[config.mk]
export PLATFORM = ihp-sg13g2
export DESIGN_NAME = ub_port_schedule_ctrl
export DESIGN_NICKNAME = d
export VERILOG_FILES = /design/src/rtl/ub_port_schedule_ctrl.sv
export SDC_FILE = /design/constraint.sdc
export NUM_CORES = 1
export LEC_CHECK = 0
export BUFFER_PORTS_ARGS = -buffer_cell sg13g2_buf_2
export CORE_MARGIN = 17
export CORE_UTILIZATION = 45
export DETAILED_ROUTE_END_ITERATION = 16
export PLACE_DENSITY = 0.71
export SYNTH_ARGS = -nofsm -noshare
export SYNTH_HDL_FRONTEND = slang
export SYNTH_SLANG_ARGS = --single-unit
[constraint.sdc]
create_clock -name clk -period 2.95 [get_ports clk]
set_input_delay 0.295 -clock clk [delete_from_list [all_inputs] [get_ports clk]]
set_output_delay 0.295 -clock clk [all_outputs]
set_load 0.005 [all_outputs]
[src/rtl/ub_port_schedule_ctrl.sv]
`default_nettype none
// ============================================================================
// Module      : ub_port_schedule_ctrl
// Description : Initiator side of a unified-buffer port. Walks a 3-deep
//               affine loop nest (var1 innermost, then var2, then var0) and
//               issues one port enable per point at a fixed start delay and
//               initiation interval. A READ_LAT-deep copy of the enable tells
//               the consumer when returned read data is valid.
// Revision    : 1.0 - initial release
// ============================================================================
module ub_port_schedule_ctrl #(
    parameter int CW          = 16,
    parameter int EXT0        = 1,
    parameter int EXT2        = 64,
    parameter int EXT1        = 64,
    parameter int START_DELAY = 0,
    parameter int II          = 1,
    parameter int READ_LAT    = 1
) (
    input  logic            clk,
    input  logic            rst,
    input  logic            flush,
    input  logic            stall,
    output logic            en,
    output logic [3*CW-1:0] ctrl_vars,
    output logic            data_valid,
    output logic            last,
    output logic            done,
    output logic            busy
);

    // ------------------------------------------------------------------------
    // Constants
    // ------------------------------------------------------------------------
    localparam logic [1:0] c_ST_IDLE  = 2'd0;
    localparam logic [1:0] c_ST_DELAY = 2'd1;
    localparam logic [1:0] c_ST_RUN   = 2'd2;
    localparam logic [1:0] c_ST_DONE  = 2'd3;

    localparam int              c_IIW      = (II > 1) ? $clog2(II) : 1;
    localparam logic [c_IIW-1:0] c_II_LAST = c_IIW'(II - 1);
    localparam logic [c_IIW-1:0] c_II_ONE  = c_IIW'(1);

    localparam logic [CW-1:0] c_V0_LAST = CW'(EXT0 - 1);
    localparam logic [CW-1:0] c_V1_LAST = CW'(EXT1 - 1);
    localparam logic [CW-1:0] c_V2_LAST = CW'(EXT2 - 1);
    localparam logic [CW-1:0] c_V_ONE   = CW'(1);

    // The first RUN cycle must land START_DELAY cycles after the flush cycle.
    // Leaving the flush takes one cycle and the dly==0 cycle takes another, so
    // the countdown is preloaded with START_DELAY-2. Delays of 0 and 1 both
    // go straight to RUN, which already is the cycle after flush.
    localparam bit          c_USE_DELAY = (START_DELAY >= 2);
    localparam logic [15:0] c_DLY_LOAD  = c_USE_DELAY ? 16'(START_DELAY - 2) : 16'd0;

    // ------------------------------------------------------------------------
    // Elaboration-time legality checks
    // ------------------------------------------------------------------------
    generate
        if (II < 1) begin : g_bad_ii
            $error("ub_port_schedule_ctrl: II must be >= 1");
        end
        if (EXT0 < 1 || EXT1 < 1 || EXT2 < 1) begin : g_bad_ext
            $error("ub_port_schedule_ctrl: every extent must be >= 1");
        end
        if (START_DELAY < 0 || START_DELAY > 65535) begin : g_bad_delay
            $error("ub_port_schedule_ctrl: START_DELAY out of range 0..65535");
        end
        if (READ_LAT < 0 || READ_LAT > 8) begin : g_bad_lat
            $error("ub_port_schedule_ctrl: READ_LAT out of range 0..8");
        end
    endgenerate

    // ------------------------------------------------------------------------
    // State
    // ------------------------------------------------------------------------
    logic [1:0]       r_state;
    logic [1:0]       w_state_nxt;
    logic [15:0]      r_dly;
    logic [c_IIW-1:0] r_ii;
    logic [CW-1:0]    r_var0;
    logic [CW-1:0]    r_var1;
    logic [CW-1:0]    r_var2;
    logic             r_done;

    logic w_issue;
    logic w_v1_wrap;
    logic w_v2_wrap;
    logic w_v0_wrap;
    logic w_last;

    // Issue slot is open on ii==0 in RUN; a stall simply skips the slot.
    assign w_issue   = (r_state == c_ST_RUN) && (r_ii == '0) && !stall;
    assign w_v1_wrap = (r_var1 == c_V1_LAST);
    assign w_v2_wrap = (r_var2 == c_V2_LAST);
    assign w_v0_wrap = (r_var0 == c_V0_LAST);
    assign w_last    = w_issue && w_v0_wrap && w_v2_wrap && w_v1_wrap;

    // State register
    always_ff @(posedge clk or posedge rst) begin
        if (rst) begin
            r_state <= c_ST_IDLE;
        end else begin
            r_state <= w_state_nxt;
        end
    end

    // Next-state logic; flush overrides every other transition
    always_comb begin
        w_state_nxt = r_state;
        case (r_state)
            c_ST_IDLE:  w_state_nxt = c_ST_IDLE;
            c_ST_DELAY: if (r_dly == '0) w_state_nxt = c_ST_RUN;
            c_ST_RUN:   if (w_last) w_state_nxt = c_ST_DONE;
            c_ST_DONE:  w_state_nxt = c_ST_DONE;
            default:    w_state_nxt = c_ST_IDLE;
        endcase
        if (flush) begin
            w_state_nxt = c_USE_DELAY ? c_ST_DELAY : c_ST_RUN;
        end
    end

    // Start-delay countdown; stall has no effect here
    always_ff @(posedge clk or posedge rst) begin
        if (rst) begin
            r_dly <= 16'd0;
        end else if (flush) begin
            r_dly <= c_DLY_LOAD;
        end else if (r_state == c_ST_DELAY && r_dly != 16'd0) begin
            r_dly <= r_dly - 16'd1;
        end
    end

    // Initiation-interval counter, frozen while stalled
    always_ff @(posedge clk or posedge rst) begin
        if (rst) begin
            r_ii <= '0;
        end else if (flush) begin
            r_ii <= '0;
        end else if (r_state == c_ST_RUN && !stall) begin
            r_ii <= (r_ii == c_II_LAST) ? '0 : r_ii + c_II_ONE;
        end
    end

    // Loop-nest counters; they always hold the next point to be issued
    always_ff @(posedge clk or posedge rst) begin
        if (rst) begin
            r_var0 <= '0;
            r_var1 <= '0;
            r_var2 <= '0;
        end else if (flush) begin
            r_var0 <= '0;
            r_var1 <= '0;
            r_var2 <= '0;
        end else if (w_issue) begin
            if (w_last) begin
                r_var0 <= '0;
                r_var1 <= '0;
                r_var2 <= '0;
            end else if (w_v1_wrap) begin
                r_var1 <= '0;
                if (w_v2_wrap) begin
                    r_var2 <= '0;
                    r_var0 <= r_var0 + c_V_ONE;
                end else begin
                    r_var2 <= r_var2 + c_V_ONE;
                end
            end else begin
                r_var1 <= r_var1 + c_V_ONE;
            end
        end
    end

    // Sticky completion flag, cleared only by flush or reset
    always_ff @(posedge clk or posedge rst) begin
        if (rst) begin
            r_done <= 1'b0;
        end else if (flush) begin
            r_done <= 1'b0;
        end else if (w_last) begin
            r_done <= 1'b1;
        end
    end

    // ------------------------------------------------------------------------
    // Data-valid delay line (not flushed: in-flight reads must still report)
    // ------------------------------------------------------------------------
    generate
        if (READ_LAT == 0) begin : g_dv_comb
            assign data_valid = w_issue;
        end else if (READ_LAT == 1) begin : g_dv_one
            logic r_dv;
            // Single-stage delay of the issue strobe
            always_ff @(posedge clk or posedge rst) begin
                if (rst) begin
                    r_dv <= 1'b0;
                end else begin
                    r_dv <= w_issue;
                end
            end
            assign data_valid = r_dv;
        end else begin : g_dv_pipe
            logic [READ_LAT-1:0] r_dv_pipe;
            // Multi-stage shift of the issue strobe
            always_ff @(posedge clk or posedge rst) begin
                if (rst) begin
                    r_dv_pipe <= '0;
                end else begin
                    r_dv_pipe <= {r_dv_pipe[READ_LAT-2:0], w_issue};
                end
            end
            assign data_valid = r_dv_pipe[READ_LAT-1];
        end
    endgenerate

    // ------------------------------------------------------------------------
    // Outputs
    // ------------------------------------------------------------------------
    assign en        = w_issue;
    assign last      = w_last;
    assign done      = r_done;
    assign busy      = (r_state == c_ST_DELAY) || (r_state == c_ST_RUN);
    assign ctrl_vars = {r_var2, r_var1, r_var0};

endmodule
`default_nettype wire

[ihp-sg13g2_excerpts/config.mk]
# Excerpt of ihp-sg13g2/config.mk
# The design's config.mk overrides what is set with ?=.
export DONT_USE_CELLS += \
sg13g2_lgcp_1 \
sg13g2_sighold \
sg13g2_slgcp_1 \
sg13g2_dfrbp_2
export MIN_ROUTING_LAYER    ?= Metal2
export MAX_ROUTING_LAYER    ?= Metal5
[ihp-sg13g2_excerpts/tech.lef]
# Excerpt of ihp-sg13g2/lef/sg13g2_tech.lef
LAYER Metal1
  TYPE ROUTING ;
  DIRECTION HORIZONTAL ;
  PITCH 0.42 ;
  WIDTH 0.16 ;
END Metal1
LAYER Metal2
  TYPE ROUTING ;
  DIRECTION VERTICAL ;
  PITCH 0.48 ;
  WIDTH 0.20 ;
END Metal2
LAYER Metal3
  TYPE ROUTING ;
  DIRECTION HORIZONTAL ;
  PITCH 0.42 ;
  WIDTH 0.20 ;
END Metal3
LAYER Metal4
  TYPE ROUTING ;
  DIRECTION VERTICAL ;
  PITCH 0.48 ;
  WIDTH 0.20 ;
END Metal4
LAYER Metal5
  TYPE ROUTING ;
  DIRECTION HORIZONTAL ;
  PITCH 0.42 ;
  WIDTH 0.20 ;
END Metal5
# Excerpt of ihp-sg13g2/lef/sg13g2_stdcell.lef
SITE CoreSite
  CLASS CORE ;
  SIZE 0.48 BY 3.78 ;
END CoreSite
[ihp-sg13g2_excerpts/setRC.tcl]
# Excerpt of ihp-sg13g2/setRC.tcl
# Resistance in kohm and capacitance in pF, per um of wire. Final timing uses extracted values instead.
set_layer_rc -layer Metal2 -resistance 2.53519E-03 -capacitance 1.69121E-04
set_layer_rc -layer Metal3 -resistance 1.54329E-03 -capacitance 1.82832E-04
set_layer_rc -layer Metal4 -resistance 6.31424E-04 -capacitance 1.66454E-04
set_layer_rc -layer Metal5 -resistance 6.84051E-04 -capacitance 8.57431E-05
set_wire_rc -signal -resistance 2.07259E-03 -capacitance 1.73072E-04
set_wire_rc -clock -resistance 2.48603E-03 -capacitance 1.44812E-04
[ihp-sg13g2_excerpts/cells.lib]
/* Parts of the Liberty data used for synthesis and timing (excerpt, values as in the source). It
   holds, for a selection of cell families, the type with the most total area after synthesis of run
   1. It also covers part of the worst setup path after synthesis of run 1. Delay tables are given
   for some arcs of that path. The other tables are samples, cut to their first index points. Other
   cells, attributes and tables are omitted. */
/* ihp-sg13g2/lib/sg13g2_stdcell_typ_1p20V_25C.lib */
library (sg13g2_stdcell_typ_1p20V_25C) {
  delay_model : table_lookup;
  capacitive_load_unit (1,pf);
  leakage_power_unit : "1pW";
  time_unit : "1ns";
  voltage_unit : "1V";
  input_threshold_pct_fall : 50;
  input_threshold_pct_rise : 50;
  nom_temperature : 25;
  nom_voltage : 1.2;
  output_threshold_pct_fall : 50;
  output_threshold_pct_rise : 50;
  slew_lower_threshold_pct_fall : 20;
  slew_lower_threshold_pct_rise : 20;
  slew_upper_threshold_pct_fall : 80;
  slew_upper_threshold_pct_rise : 80;
  operating_conditions (sg13g2_stdcell_typ_1p20V_25C) {
    process : 1;
    temperature : 25;
    voltage : 1.2;
  }
  lu_table_template (TIMING_DELAY_7x7ds1) {
    variable_1 : input_net_transition;
    variable_2 : total_output_net_capacitance;
  }
  power_lut_template (passive_POWER_7x1ds1) {
    variable_1 : input_transition_time;
  }
  cell (sg13g2_a21oi_1) {
    area : 9.072;
    cell_leakage_power : 114.477;
    pin (Y) {
      direction : "output";
      function : "!((A1*A2)+B1)";
      max_capacitance : 0.3;
    }
    pin (A1) {
      direction : "input";
      capacitance : 0.00301392;
      rise_capacitance : 0.00298592;
      fall_capacitance : 0.00304192;
    }
    pin (A2) {
      direction : "input";
      capacitance : 0.00304949;
      rise_capacitance : 0.00309582;
      fall_capacitance : 0.00300316;
    }
    pin (B1) {
      direction : "input";
      capacitance : 0.00287829;
      rise_capacitance : 0.0029488;
      fall_capacitance : 0.00280779;
    }
  }
  cell (sg13g2_dfrbpq_1) {
    area : 48.9888;
    cell_leakage_power : 510.516;
    pin (Q) {
      direction : "output";
      function : "IQ";
      max_capacitance : 0.3;
      timing () {
        related_pin : "CLK";
        timing_sense : non_unate;
        timing_type : rising_edge;
        cell_rise (TIMING_DELAY_7x7ds1) {
          index_1 ("0.0186, 0.0966, 0.174, 0.3294, 0.6408, 1.263, 2.5074");
          index_2 ("0.001, 0.0234, 0.039, 0.0648, 0.108, 0.18, 0.3");
          values ( \
            "0.156312, 0.221556, 0.264872, 0.336742, 0.456284, 0.655461, 0.98727", \
            "0.193883, 0.259702, 0.303134, 0.374646, 0.494267, 0.693571, 1.02603", \
            "0.219552, 0.28525, 0.328671, 0.400172, 0.519756, 0.718981, 1.05283", \
            "0.258003, 0.323679, 0.367198, 0.438686, 0.558207, 0.75734, 1.0894", \
            "0.313349, 0.378983, 0.422406, 0.494019, 0.613563, 0.812697, 1.14462", \
            "0.389671, 0.455303, 0.498808, 0.570266, 0.689911, 0.889149, 1.22102", \
            "0.492522, 0.55849, 0.601935, 0.673454, 0.793027, 0.992345, 1.32417" \
          );
        }
      }
    }
    pin (CLK) {
      direction : "input";
      capacitance : 0.00276968;
      rise_capacitance : 0.00296935;
      fall_capacitance : 0.00253673;
      internal_power () {
        rise_power (passive_POWER_7x1ds1) {
          index_1 ("0.0186, 0.0966, 0.174");
          values ( \
            "0.0110468, 0.0106605, 0.0106869" \
          );
        }
      }
    }
    pin (D) {
      direction : "input";
      capacitance : 0.00141962;
      rise_capacitance : 0.00140953;
      fall_capacitance : 0.00142972;
    }
    pin (RESET_B) {
      direction : "input";
      capacitance : 0.00508666;
      rise_capacitance : 0.00509659;
      fall_capacitance : 0.00507838;
    }
    ff (IQ,IQN) {
      clear : "RESET_B'";
      clocked_on : "CLK";
      next_state : "D";
    }
  }
  cell (sg13g2_nor2_1) {
    area : 7.2576;
    cell_leakage_power : 82.9235;
    pin (Y) {
      direction : "output";
      function : "!(A+B)";
      max_capacitance : 0.3;
    }
    pin (A) {
      direction : "input";
      capacitance : 0.00304068;
      rise_capacitance : 0.00301218;
      fall_capacitance : 0.00306918;
    }
    pin (B) {
      direction : "input";
      capacitance : 0.00291906;
      rise_capacitance : 0.00299277;
      fall_capacitance : 0.00284534;
    }
  }
  cell (sg13g2_nor2b_1) {
    area : 9.072;
    pin (Y) {
      direction : "output";
      function : "!(A+!B_N)";
      max_capacitance : 0.3;
      timing () {
        related_pin : "B_N";
        timing_sense : positive_unate;
        timing_type : combinational;
        cell_rise (TIMING_DELAY_7x7ds1) {
          index_1 ("0.0186, 0.0966, 0.174, 0.3294, 0.6408, 1.263, 2.5074");
          index_2 ("0.001, 0.0234, 0.039, 0.0648, 0.108, 0.18, 0.3");
          values ( \
            "0.0718906, 0.203199, 0.292994, 0.441362, 0.689935, 1.10338, 1.79305", \
            "0.105429, 0.236985, 0.327056, 0.475574, 0.724119, 1.13847, 1.82787", \
            "0.126989, 0.258726, 0.348764, 0.49739, 0.746092, 1.15988, 1.85035", \
            "0.15766, 0.290193, 0.380441, 0.529099, 0.777586, 1.19165, 1.88131", \
            "0.199678, 0.335331, 0.425212, 0.574097, 0.822785, 1.23694, 1.92687", \
            "0.257633, 0.399417, 0.489182, 0.638048, 0.887326, 1.3009, 1.99071", \
            "0.33249, 0.488753, 0.578974, 0.728364, 0.977157, 1.39116, 2.08124" \
          );
        }
      }
    }
    pin (A) {
      direction : "input";
      capacitance : 0.00292348;
      rise_capacitance : 0.00299738;
      fall_capacitance : 0.00284958;
    }
    pin (B_N) {
      direction : "input";
      capacitance : 0.00226593;
      rise_capacitance : 0.00229613;
      fall_capacitance : 0.00223574;
    }
  }
  cell (sg13g2_o21ai_1) {
    area : 9.072;
    cell_leakage_power : 126.64;
    pin (Y) {
      direction : "output";
      function : "!((A1+A2)*B1)";
      max_capacitance : 0.3;
    }
    pin (A1) {
      direction : "input";
      capacitance : 0.00337155;
      rise_capacitance : 0.00346418;
      fall_capacitance : 0.00327892;
    }
    pin (A2) {
      direction : "input";
      capacitance : 0.0033406;
      rise_capacitance : 0.00352754;
      fall_capacitance : 0.00315366;
    }
    pin (B1) {
      direction : "input";
      capacitance : 0.00320963;
      rise_capacitance : 0.00329962;
      fall_capacitance : 0.00311964;
    }
  }
  cell (sg13g2_xnor2_1) {
    area : 14.5152;
    pin (Y) {
      direction : "output";
      function : "!(A^B)";
      max_capacitance : 0.3;
      timing () {
        related_pin : "B";
        timing_sense : non_unate;
        timing_type : combinational;
        cell_rise (TIMING_DELAY_7x7ds1) {
          index_1 ("0.0186, 0.0966, 0.174, 0.3294, 0.6408, 1.263, 2.5074");
          index_2 ("0.001, 0.0234, 0.039, 0.0648, 0.108, 0.18, 0.3");
          values ( \
            "0.04714, 0.18021, 0.270233, 0.418857, 0.667403, 1.08137, 1.77114", \
            "0.0754391, 0.216223, 0.306536, 0.455278, 0.70431, 1.11826, 1.80917", \
            "0.0931871, 0.250497, 0.341779, 0.490536, 0.739384, 1.15429, 1.84316", \
            "0.117208, 0.310498, 0.410206, 0.56315, 0.812356, 1.22616, 1.91621", \
            "0.149833, 0.402467, 0.524303, 0.697577, 0.959387, 1.37655, 2.06584", \
            "0.191337, 0.52849, 0.685582, 0.903255, 1.20989, 1.66133, 2.36013", \
            "0.243792, 0.692733, 0.905899, 1.19166, 1.58563, 2.13011, 2.91259" \
          );
        }
      }
    }
    pin (A) {
      direction : "input";
      capacitance : 0.00562179;
      rise_capacitance : 0.00565498;
      fall_capacitance : 0.0055886;
    }
    pin (B) {
      direction : "input";
      capacitance : 0.00508831;
      rise_capacitance : 0.00510961;
      fall_capacitance : 0.00506701;
    }
  }
  cell (sg13g2_xor2_1) {
    area : 14.5152;
    cell_leakage_power : 184.817;
    pin (X) {
      direction : "output";
      function : "(A^B)";
      max_capacitance : 0.3;
    }
    pin (A) {
      direction : "input";
      capacitance : 0.00574527;
      rise_capacitance : 0.00581365;
      fall_capacitance : 0.00567688;
    }
    pin (B) {
      direction : "input";
      capacitance : 0.00513561;
      rise_capacitance : 0.00521677;
      fall_capacitance : 0.00505445;
    }
  }
}
# ---- The excerpt's cells in the synthesized netlist of run 1
# lib_cell count area_um2
set synth_cells_by_type {}
lappend synth_cells_by_type {dfrbpq_1 68 3331.2}
lappend synth_cells_by_type {xor2_1 24 348.4}
lappend synth_cells_by_type {nor2_1 46 333.8}
lappend synth_cells_by_type {a21oi_1 29 263.1}
lappend synth_cells_by_type {o21ai_1 26 235.9}
lappend synth_cells_by_type {xnor2_1 11 159.7}
lappend synth_cells_by_type {nor2b_1 5 45.4}
lappend synth_cells_by_type {{other types (25)} 152 1565.8}
lappend synth_cells_by_type {total 361 6283.2}

# ---- Slew, load and delay along the worst setup path after synthesis of run 1
# No wires, ideal clock.
dict set report synth_path_start {
  path_kind {register -> register}
  launch_clock_arrival_ns 0.0000
}
# lib_cell pins edge_in_out input_slew_ns fanout load_pF cell_delay_ns
set synth_path_arcs {}
lappend synth_path_arcs {dfrbpq_1 CLK->Q rise->rise 0.0000 5 0.0194 0.2009}
lappend synth_path_arcs {nand3_1 A->Y rise->fall 0.0878 2 0.0080 0.1120}
lappend synth_path_arcs {nor4_2 B->Y fall->rise 0.0984 5 0.0170 0.2284}
lappend synth_path_arcs {and4_1 C->X rise->rise 0.2087 1 0.0087 0.2225}
lappend synth_path_arcs {buf_8 A->X rise->rise 0.0628 6 0.0205 0.0850}
lappend synth_path_arcs {nand4_1 C->Y rise->fall 0.0258 1 0.0051 0.1139}
lappend synth_path_arcs {xnor2_1 B->Y fall->rise 0.1034 1 0.0023 0.0852}
lappend synth_path_arcs {nor2b_1 B_N->Y rise->rise 0.0636 1 0.0014 0.0936}
dict set report synth_path_end {
  t_arrival_ns 1.1416
  required_time_ns 2.8253
  slack_ns 1.6837
}

==> key figures, run 1 <==
Clock network
  • Post_cts resized: 0
  • Post-CTS Setup Bufs: 0
  • CTS buffer count: 17
  • Htree depth: 4
  • Clock slew at reported path FFs: ~0.030 ns
  • Hold-fix buffer count after cts: 0
  • Clk sink count: 68
  • CTS Root Cell: buf_4
  • CTS tree: done
  • Worst-Skew Late Latency: about 0.33 ns
  • Worst-case clock buffer depth: 2

Logic synthesis
  • Synthesized flop and latch total: 68
  • Library cells used by synthesis: 32
  • Complex-gate fraction of the synthesized area: about 8.3%
  • Synthesized area: approximately 6300 µm²
  • Sequential element share of the synthesized area: a little over half
  • Yosys top cell area share: between 50% and 60%
  • Largest family of logic cells by synthesized area: simple AND/OR/NAND/NOR gates
  • XOR/XNOR Fraction of Synth Area: under 10%
  • Post-synth top area cell: dfrbpq_1
  • Synth Instances: ~360
  • Top cells by area, synth: dfrbpq_1, xor2_1, nor2_1
  • Simple-Gate Fraction of Synth Area: a little over a quarter
  • Syn. warnings: 1
  • Multiplexer share of the synthesized area: less than 1%
  • Syn_area_per_cell: 17.4 µm²
  • Syn Nets: 365

Setup path
  • CP Class: flop to output pin
  • Flop-to-flop setup slack: around 1.4 ns
  • CP Cell Sequence: and2_1, nand4_1, inv_1, and4_1, nand3_1, nor2_1, buf_2
  • Type of origin of the critical path: flop
  • Slowest CP cell: nand4_1
  • CP max stage delay: ~0.26 ns
  • CP required: 2.65 ns
  • CP max FO: 5
  • Setup crit end kind: output pin
  • Worst EP arrival: approximately 1.5 ns

Hold path
  • Hold Path Class: primary input to flop

Power and ir drop
  • Total Power: between 1.5 and 2 mW
  • P_leak: between 400 and 500 nW
  • Worst VDD drop: between 2 and 3 mV
  • Pwr/cell area: between 200 and 300 nW/µm²

Cells and area
  • Share of layout cells above drive strength 1: 18.2%
  • FILL cells: 728
  • Design area: around 7300 µm²
  • Final net count: 451
  • Synth-to-Final Area Change: 15.6%
  • # diodes: 0
  • Reg area: between 3000 and 4000 µm²
  • Multi-input gate area: ~2700 µm²

STA
  • Final setup viols: 0
  • Final hold violations: 0
  • Tightest Pin Transition: 0.300 ns
  • Max-fanout violation count: 1
  • Max Slew Vio Count: 0
  • Final setup TNS: 0 ns
  • Fmax: roughly 550 MHz
  • Hold_ws: ~0.14 ns
  • Fin crit period: between 1.5 and 2 ns
  • Slew HR: about nine tenths
  • Layout Skew: 0.00465 ns
  • Fin crit share: 61.9%
  • RSZ-0062 raised after global routing: false

Global route
  • Metal2 Track Usage GR: 17.1%
  • Total track usage: about 6.5%
  • Pin count of the biggest net entering global routing: 17
  • Most Crowded Layer GR: Metal2
  • Initial antenna violation count: 0
  • Metal3 Use GR: under 10%
  • Gr ovfl total: 0
  • Metal4 Use GR: 0%
  • First-pass GRT wire length: about 18000 µm
  • Vias in the first global route: around 2.9k

Place
  • Routability cong.: between 0.4 and 0.5
  • DP HPWL: ~8000 µm
  • Placed cell areas: a little under 7000 µm²
  • Buffers on Ports: 56

Floorplanning
  • Die Y: approximately 150 µm
  • I/O pins: 57
  • Core area: 13300 µm²
  • Initial core utilization: approximately 47%
  • Die area: approximately 23000 µm²
  • Placement row count: 30
  • Die Wd: ~150 µm
  • Tapcells: 0

Route
  • Via/cell ratio: approximately 6.1
  • Final ANT Viol Nets: 0
  • Initial DRC Count: 183
  • Vias: between 2k and 3k
  • Routed WL: around 11000 µm
  • # DRC: 0
  • Avg WL per Cell: roughly 23 µm
  • Drt first pass iters: 4

Outcome
  • Failing checks: max-fanout violations
  • Run status: finished, violations left

Job
  • MaxCap Viol Count: 0
report_power, final:
group          internal, mW  total [mW]  switching, mW
Sequential             1.25        1.25        0.00207
Combinational       0.00960      0.0354         0.0258
Clock                 0.420       0.680          0.259
worst paths after layout:
path	from	end	depth (start not counted)
setup / recovery	r_var2[0]	last	7
hold / removal	flush	r_var2[12]	2
setup reg to reg	r_var1[0]	r_var2[12]	7
hold reg to reg	r_dly[15]	r_dly[15]	2
max in group asynchronous	rst	r_var2[5]	5
min in group asynchronous	rst	done	2
registers in the layout, indices dropped and copies added (netlist names):
name        flops
r_var1         16
data_valid      1
done            1
r_dly          16
r_var2         16
r_state         2
r_var0         16
Yosys cell counts (all sizes together):
master,instances
or4,1
and2,6
a21oi,29
xnor2,11
nor4,12
or2,3
nand2,23
nor2,47
inv,15
and4,4
mux2,1
a21o,1
or3,18
and3,1
o21ai,26
nand2b,5
nand4,16
xor2,24
dfrbpq,68
buf,14
nor2b,5
nand3,15
nor3,11
a22oi,1
nand3b,4
layout by cell type, fill, tap and decap left out, types with 18 or more instances in the layout:
cell,Yosys,final
dfrbpq_1,68,68
inv_1,15,27
buf_1,8,25
buf_2,1,56
o21ai_1,26,26
or3_1,18,18
nand2_1,23,23
a21oi_1,29,29
nor2_1,46,46
xor2_1,24,24
metrics by stage:
stage	cells	utilization (%)	worst slack, ns
2_1_floorplan	361	-	1.26
3_3_place_gp	428	51.0	1.39
3_5_place_dp	428	51.0	1.38
4_1_cts	457	54.5	1.11
5_1_grt	457	54.5	0.989
6_report	457	54.5	1.12
layer usage:
metal,routed length (µm),share of wire [%],vias to the layer above
Metal1,-,-,1493
Metal2,5810,55,1249
Metal3,4660,44,51
Metal4,186,1.7,0
Metal5,0,0,-
layout make-up:
| class | count | share of cell area [%] |
|---|---|---|
| multi-input combinational | 264 | 37.2 |
| inverter | 15 | 1.12 |
| timing repair buffer | 81 | 9.49 |
| sequential | 68 | 45.9 |
| clock inverter | 12 | 0.899 |
| clock buffer | 17 | 5.40 |
cells by family (layout without fill, tap and decap cells):
logic type	count (synthesis)	count (layout)
and+or+nand+nor	171	171
AOI/OAI and AO/OA	57	57
buffers and inverters	29	125
xor gates and xnor gates	35	35
muxes	1	1
DFF	68	68
critical path, delay by kind of cell, from the launching register on:
kind	cells	cell delay [ns]
buffers and inverters	2	0.21
DFF	1	0.21
and+or+nand+nor	5	0.79
Note: power is estimated with default switching activity, not from simulation.
==> run 2: changes to the inputs <==
PLACE_DENSITY = 0.73   (was 0.71)
clock period = 1.54 ns   (was 2.95 ns; I/O delays follow)
==> run 2 against run 1 <==
- the flow still finishes with violations (max-fanout violations)
- non-clock buffer count rose by 34
- sequential share of layout area fell by 1.8 points
- routed wire length up 8.3%
==> key figures, run 2 (synthesized netlist as in run 1, its figures left out) <==
Cells and area
  • Share of layout cells above drive strength 1: 21.0%
  • Reg area: 3340 µm²
  • # diodes: 0
  • Commonest non-fill, non-tap cells in the layout: dfrbpq_1, buf_2, buf_1
  • Fin util: 56.8%
  • Final net count: slightly below 500
  • FILL cells: between 700 and 800
  • Multi-input gate area: ~2700 µm²
  • Synth-to-Final Area Change: 20.6%

Power and ir drop
  • Pwr/cell area: ~500 nW/µm²
  • P_leak: about 400 nW
  • Worst VDD drop: 5.88 mV

STA
  • Final setup viols: 0
  • Fin crit share: between 90% and 100%
  • Max-fanout violation count: 1
  • Worst Setup Slack, final: around 0.07 ns
  • Max Slew Vio Count: 0
  • Slew HR: between 80% and 90%
  • Fin crit period: between 1 and 1.5 ns
  • Fmax: about 680 MHz
  • Final hold violations: 0
  • RSZ-0062 raised after global routing: true
  • Tightest Pin Transition: roughly 0.28 ns
  • Layout Skew: slightly below 0.005 ns
  • Final setup TNS: 0 ns

Floorplanning
  • Core area: around 13000 µm²
  • Die Y: 152 µm
  • Tapcells: 0
  • I/O pins: between 50 and 60
  • Placement row count: 30
  • Die Wd: about 150 µm
  • Die area: ~23000 µm²
  • Initial core utilization: between 40% and 50%

Route
  • Via/cell ratio: 6.01
  • Metal3 Wirelength: 4900 µm
  • Avg WL per Cell: roughly 24 µm
  • Max layer used: Metal4
  • # DRC: 0
  • Drt first pass iters: 4
  • Metal2 wire length: ~6400 µm
  • Initial DRC Count: 166
  • Vias: around 3k
  • Routed WL: 11500 µm
  • Routed wl Metal4: ~200 µm
  • Final ANT Viol Nets: 0

Setup path
  • Setup crit end kind: output pin
  • Setup crit end: last
  • CP max FO: 4
  • Crit-path leading delay family: simple AND/OR/NAND/NOR gates
  • Flop-to-flop setup slack: around 0.13 ns
  • Buf/Inv on CP: 1
  • Critical path launch point: r_state[0]
  • Slowest CP cell: dfrbpq_2
  • Stages on the worst setup path: 6
  • Type of origin of the critical path: flop
  • R2R cell count: 8
  • CP Cell Sequence: nand2b_2, or3_1, nor3_2, nand3_1, nor2_1, buf_2
  • CP required: about 1.4 ns
  • Worst EP arrival: ~1.3 ns
  • CP Class: flop to output pin
  • CP max stage delay: roughly 0.20 ns
  • Reg2Reg Launch Point: r_state[0]
  • Reg2reg end: r_var0[13]

Clock network
  • CTS tree: done
  • Clk sink count: around 70
  • Worst-Skew Late Latency: 0.34 ns
  • CTS Root Cell: buf_4
  • Worst-case clock buffer depth: 2
  • Clock slew at reported path FFs: ~0.030 ns
  • CTS buffer count: 17
  • Htree depth: 4

Hold path
  • Hold Path Class: primary input to flop

Global route
  • Pin count of the biggest net entering global routing: 17
  • Initial antenna violation count: 0
  • Vias in the first global route: 2997
  • Gr ovfl total: 0
  • Total track usage: between 6 and 7%
  • First-pass GRT wire length: approximately 19000 µm

Place
  • Buffers on Ports: 56
  • Setup WS pre-CTS: between 0.08 and 0.09 ns
  • DP HPWL: 8600 µm
  • Routability cong.: between 0.4 and 0.5

Outcome
  • Run status: finished, violations left
  • Failing checks: max-fanout violations

Job
  • MaxCap Viol Count: 0
-- run 2: repair_timing --
item / 4_1_cts / 5_1_grt
gates resized for setup: 3 / 9
setup buffers: 1 / 12
hold endpoints to repair: 0 / 0
endpoints found under the setup margin: 1 / 16
pin swaps: 1 / 10
hold buffers: 0 / 0
-- run 2: how the worst min path moves through the flow --
stage                   start    endpoint  slack [ns]  cells past startpoint
floorplan           r_dly[15]   r_dly[15]        0.26                      2
global placement    r_dly[15]   r_dly[15]        0.27                      2
detailed placement  r_dly[15]   r_dly[15]        0.28                      2
CTS                     stall  data_valid        0.03                      2
global route            stall  data_valid        0.03                      2
finish                  stall  data_valid        0.04                      2
-- run 2: area by class of cell --
class	count	share of cell area [%]
Sequential cell	68	44.1
Multi-Input combinational cell	264	36.0
Clock buffer	17	5.17
Clock inverter	12	0.862
Timing Repair Buffer	115	12.8
Inverter	15	1.10
-- run 2: stage by stage --
| step | total power [mW] | hold WS, ns | cell area, µm² | std cells |
|---|---|---|---|---|
| after floorplan | 2.46 | 0.257 | 6290 | 361 |
| after global placement | 2.49 | 0.270 | 6980 | 449 |
| after detailed placement | 2.49 | 0.277 | 6980 | 449 |
| after CTS | 3.80 | 0.0254 | 7460 | 479 |
| after global routing | 3.89 | 0.0285 | 7580 | 491 |
| final | 3.77 | 0.0414 | 7580 | 491 |
-- run 2: routing by layer --
metal | track usage, % | up-vias
Metal4 | 0.138 | 0
Metal5 | 0 | -
Metal3 | 10.5 | 34
Metal2 | 18.4 | 1357
Metal1 | - | 1561
-- run 2: power by group --
| part | switching (mW) | internal, mW | total (mW) |
|---|---|---|---|
| clock network | 0.501 | 0.806 | 1.31 |
| registers | 0.00200 | 2.39 | 2.39 |
| logic | 0.0532 | 0.0212 | 0.0745 |
| total | 0.556 | 3.22 | 3.77 |
==> run 3: changes to the inputs <==
CORE_UTILIZATION = 41   (was 45)
PLACE_DENSITY = 0.68   (was 0.73)
REMOVE_ABC_BUFFERS = 1   (was unset)
==> run 3 against run 2 <==
- the run still ends with max-fanout violations unresolved
- first-iteration DRC count shrank 7.2%
- global-route usage shrank 0.38 points
- combinational power fell by 3%
- via count decreased by 0.75%
- routed wire length grew 2.3%
- worst setup slack gained 0.0076 ns
- clock-buffer cell count unchanged
- critical path depth grew 1
- final area up 0.26%
- largest cell class unchanged
==> key figures, run 3 (synthesized netlist as in run 1, its figures left out) <==
Outcome
  • Run status: finished, violations left
  • Failing checks: max-fanout violations

Route
  • Avg WL per Cell: 23.9 µm
  • Initial DRC Count: ~150
  • Metal3 Wirelength: between 5000 and 6000 µm
  • Metal2 wire length: between 6000 and 7000 µm
  • Drt first pass iters: 4
  • # DRC: 0
  • Routed WL: between 10000 and 15000 µm
  • Via/cell ratio: between 5 and 6
  • Final ANT Viol Nets: 0
  • Routed wl Metal4: 202 µm
  • Vias: around 2.9k

Floorplanning
  • Tapcells: 0
  • Initial core utilization: a little over two fifths
  • Die Y: ~160 µm
  • Core area: approximately 15000 µm²
  • Die Wd: around 160 µm
  • Placement row count: 32
  • Die area: 24900 µm²
  • I/O pins: 57

Cells and area
  • FILL cells: between 800 and 900
  • Synth-to-Final Area Change: 21.0%
  • Final net count: roughly 500
  • Leading cell type in the layout, fill and taps excluded: buf_2
  • # diodes: 0
  • Design area: 7600 µm²
  • Share of layout cells above drive strength 1: 20.4%
  • Non-Filler Instances: roughly 490
  • Commonest non-fill, non-tap cells in the layout: buf_2, dfrbpq_1, buf_1
  • Fin util: 50.9%

Power and ir drop
  • Pwr/cell area: between 400 and 500 nW/µm²
  • Worst VDD drop: between 7 and 8 mV
  • Switching Share: between 10% and 20%
  • Net Sw Power: 0.563 mW
  • Clk pwr share: a little over a third
  • Int Pwr: approximately 3.2 mW
  • Comb pwr share: under 10%
  • Sequential Power Share: roughly 63%
  • P_leak: 493 nW

Clock network
  • CTS tree: done
  • Clock slew at reported path FFs: roughly 0.03 ns
  • Clk sink count: approximately 70
  • CTS buffer count: 17
  • Hold-fix buffer count after cts: 0
  • Worst-case clock buffer depth: 2
  • Htree depth: 4
  • Worst-Skew Late Latency: roughly 0.34 ns
  • CTS Root Cell: buf_4

STA
  • Final setup TNS: 0 ns
  • Layout Skew: around 0.0023 ns
  • Fin crit share: between 90% and 100%
  • Final setup viols: 0
  • RSZ-0062 raised after global routing: true
  • Fin crit period: ~1.5 ns
  • Slew HR: 88.9%
  • Worst Setup Slack, final: about 0.076 ns
  • Fmax: between 600 and 700 MHz
  • Tightest Pin Transition: ~0.28 ns
  • Max Slew Vio Count: 0
  • Final hold violations: 0
  • Max-fanout violation count: 1

Place
  • DP HPWL: roughly 8800 µm
  • Cell Count Post-Placement: roughly 450
  • Setup WS pre-CTS: around 0.070 ns
  • Buffers on Ports: 56
  • Placed cell areas: between 6000 and 7000 µm²
  • Routability cong.: around 0.48

Global route
  • Initial antenna violation count: 0
  • Vias in the first global route: a little under 3k
  • First-pass GRT wire length: about 19000 µm
  • Total track usage: under 10%
  • Pin count of the biggest net entering global routing: 17
  • Gr ovfl total: 0

Hold path
  • Hold Path Class: primary input to flop

Setup path
  • CP Class: flop to output pin
  • CP required: between 1 and 1.5 ns
  • CP max FO: 4
  • Type of origin of the critical path: flop
  • Setup crit end kind: output pin
  • Worst EP arrival: about 1.3 ns

Job
  • MaxCap Viol Count: 0
-- run 3: layer usage --
layer	vias to the layer above	global-route usage (%)	part of all wire, %
Metal3	39	10.4	43
Metal1	1567	-	-
Metal2	1324	16.7	55
Metal4	0	0	1.7
Metal5	-	0	0
-- run 3: layout make-up --
type | count | area, µm² | area share, %
multi-input combinational | 264 | 2730 | 35.9
inverter | 15 | 81.6 | 1.07
clock buffer | 17 | 392 | 5.16
sequential | 68 | 3350 | 44.0
timing repair buffer | 118 | 991 | 13.0
clock inverter | 12 | 65.3 | 0.859
-- run 3: what timing repair did --
action | CTS | global route
pin swaps | 1 | 14
hold endpoints to repair | 0 | 0
setup buffers | 2 | 15
gates resized for setup | 2 | 12
setup endpoints to repair | 1 | 24
-- run 3: final timing paths --
| path | cells past startpoint | startpoint | slack [ns] | endpoint |
|---|---|---|---|---|
| min | 2 | stall | 0.05 | data_valid |
| min in group asynchronous | 3 | rst | 0.23 | r_dly[10] |
| max reg2reg | 9 | r_var1[0] | 0.08 | r_var2[15] |
| max | 7 | r_var2[3] | 0.08 | last |
| min reg2reg | 2 | r_dly[15] | 0.29 | r_dly[15] |
| max in group asynchronous | 4 | rst | 0.98 | r_var2[3] |
-- run 3: metrics by stage --
stage / hold slack, ns / total power, mW
2_1_floorplan: 0.207 / 2.45
3_3_place_gp: 0.275 / 2.49
3_5_place_dp: 0.273 / 2.49
4_1_cts: 0.0299 / 3.81
5_1_grt: 0.0325 / 3.89
6_report: 0.0451 / 3.78
-- run 3: power by group through the flow --
stage | clock network [mW] | logic [mW] | registers (mW)
5_1_grt | 1.42 | 0.0816 | 2.39
2_1_floorplan | 0 | 0.0244 | 2.42
4_1_cts | 1.34 | 0.0738 | 2.39
6_report | 1.31 | 0.0726 | 2.39
3_3_place_gp | 0 | 0.0725 | 2.42
3_5_place_dp | 0 | 0.0734 | 2.42
-- run 3: critical path, stage by stage (launching register included) --
cell and delay, ns:
dfrbpq_2 0.20, and2_1 0.11, nand4_1 0.17, inv_1 0.08, and4_1 0.14, nand3_1 0.09
nor2_2 0.09, buf_2 0.10
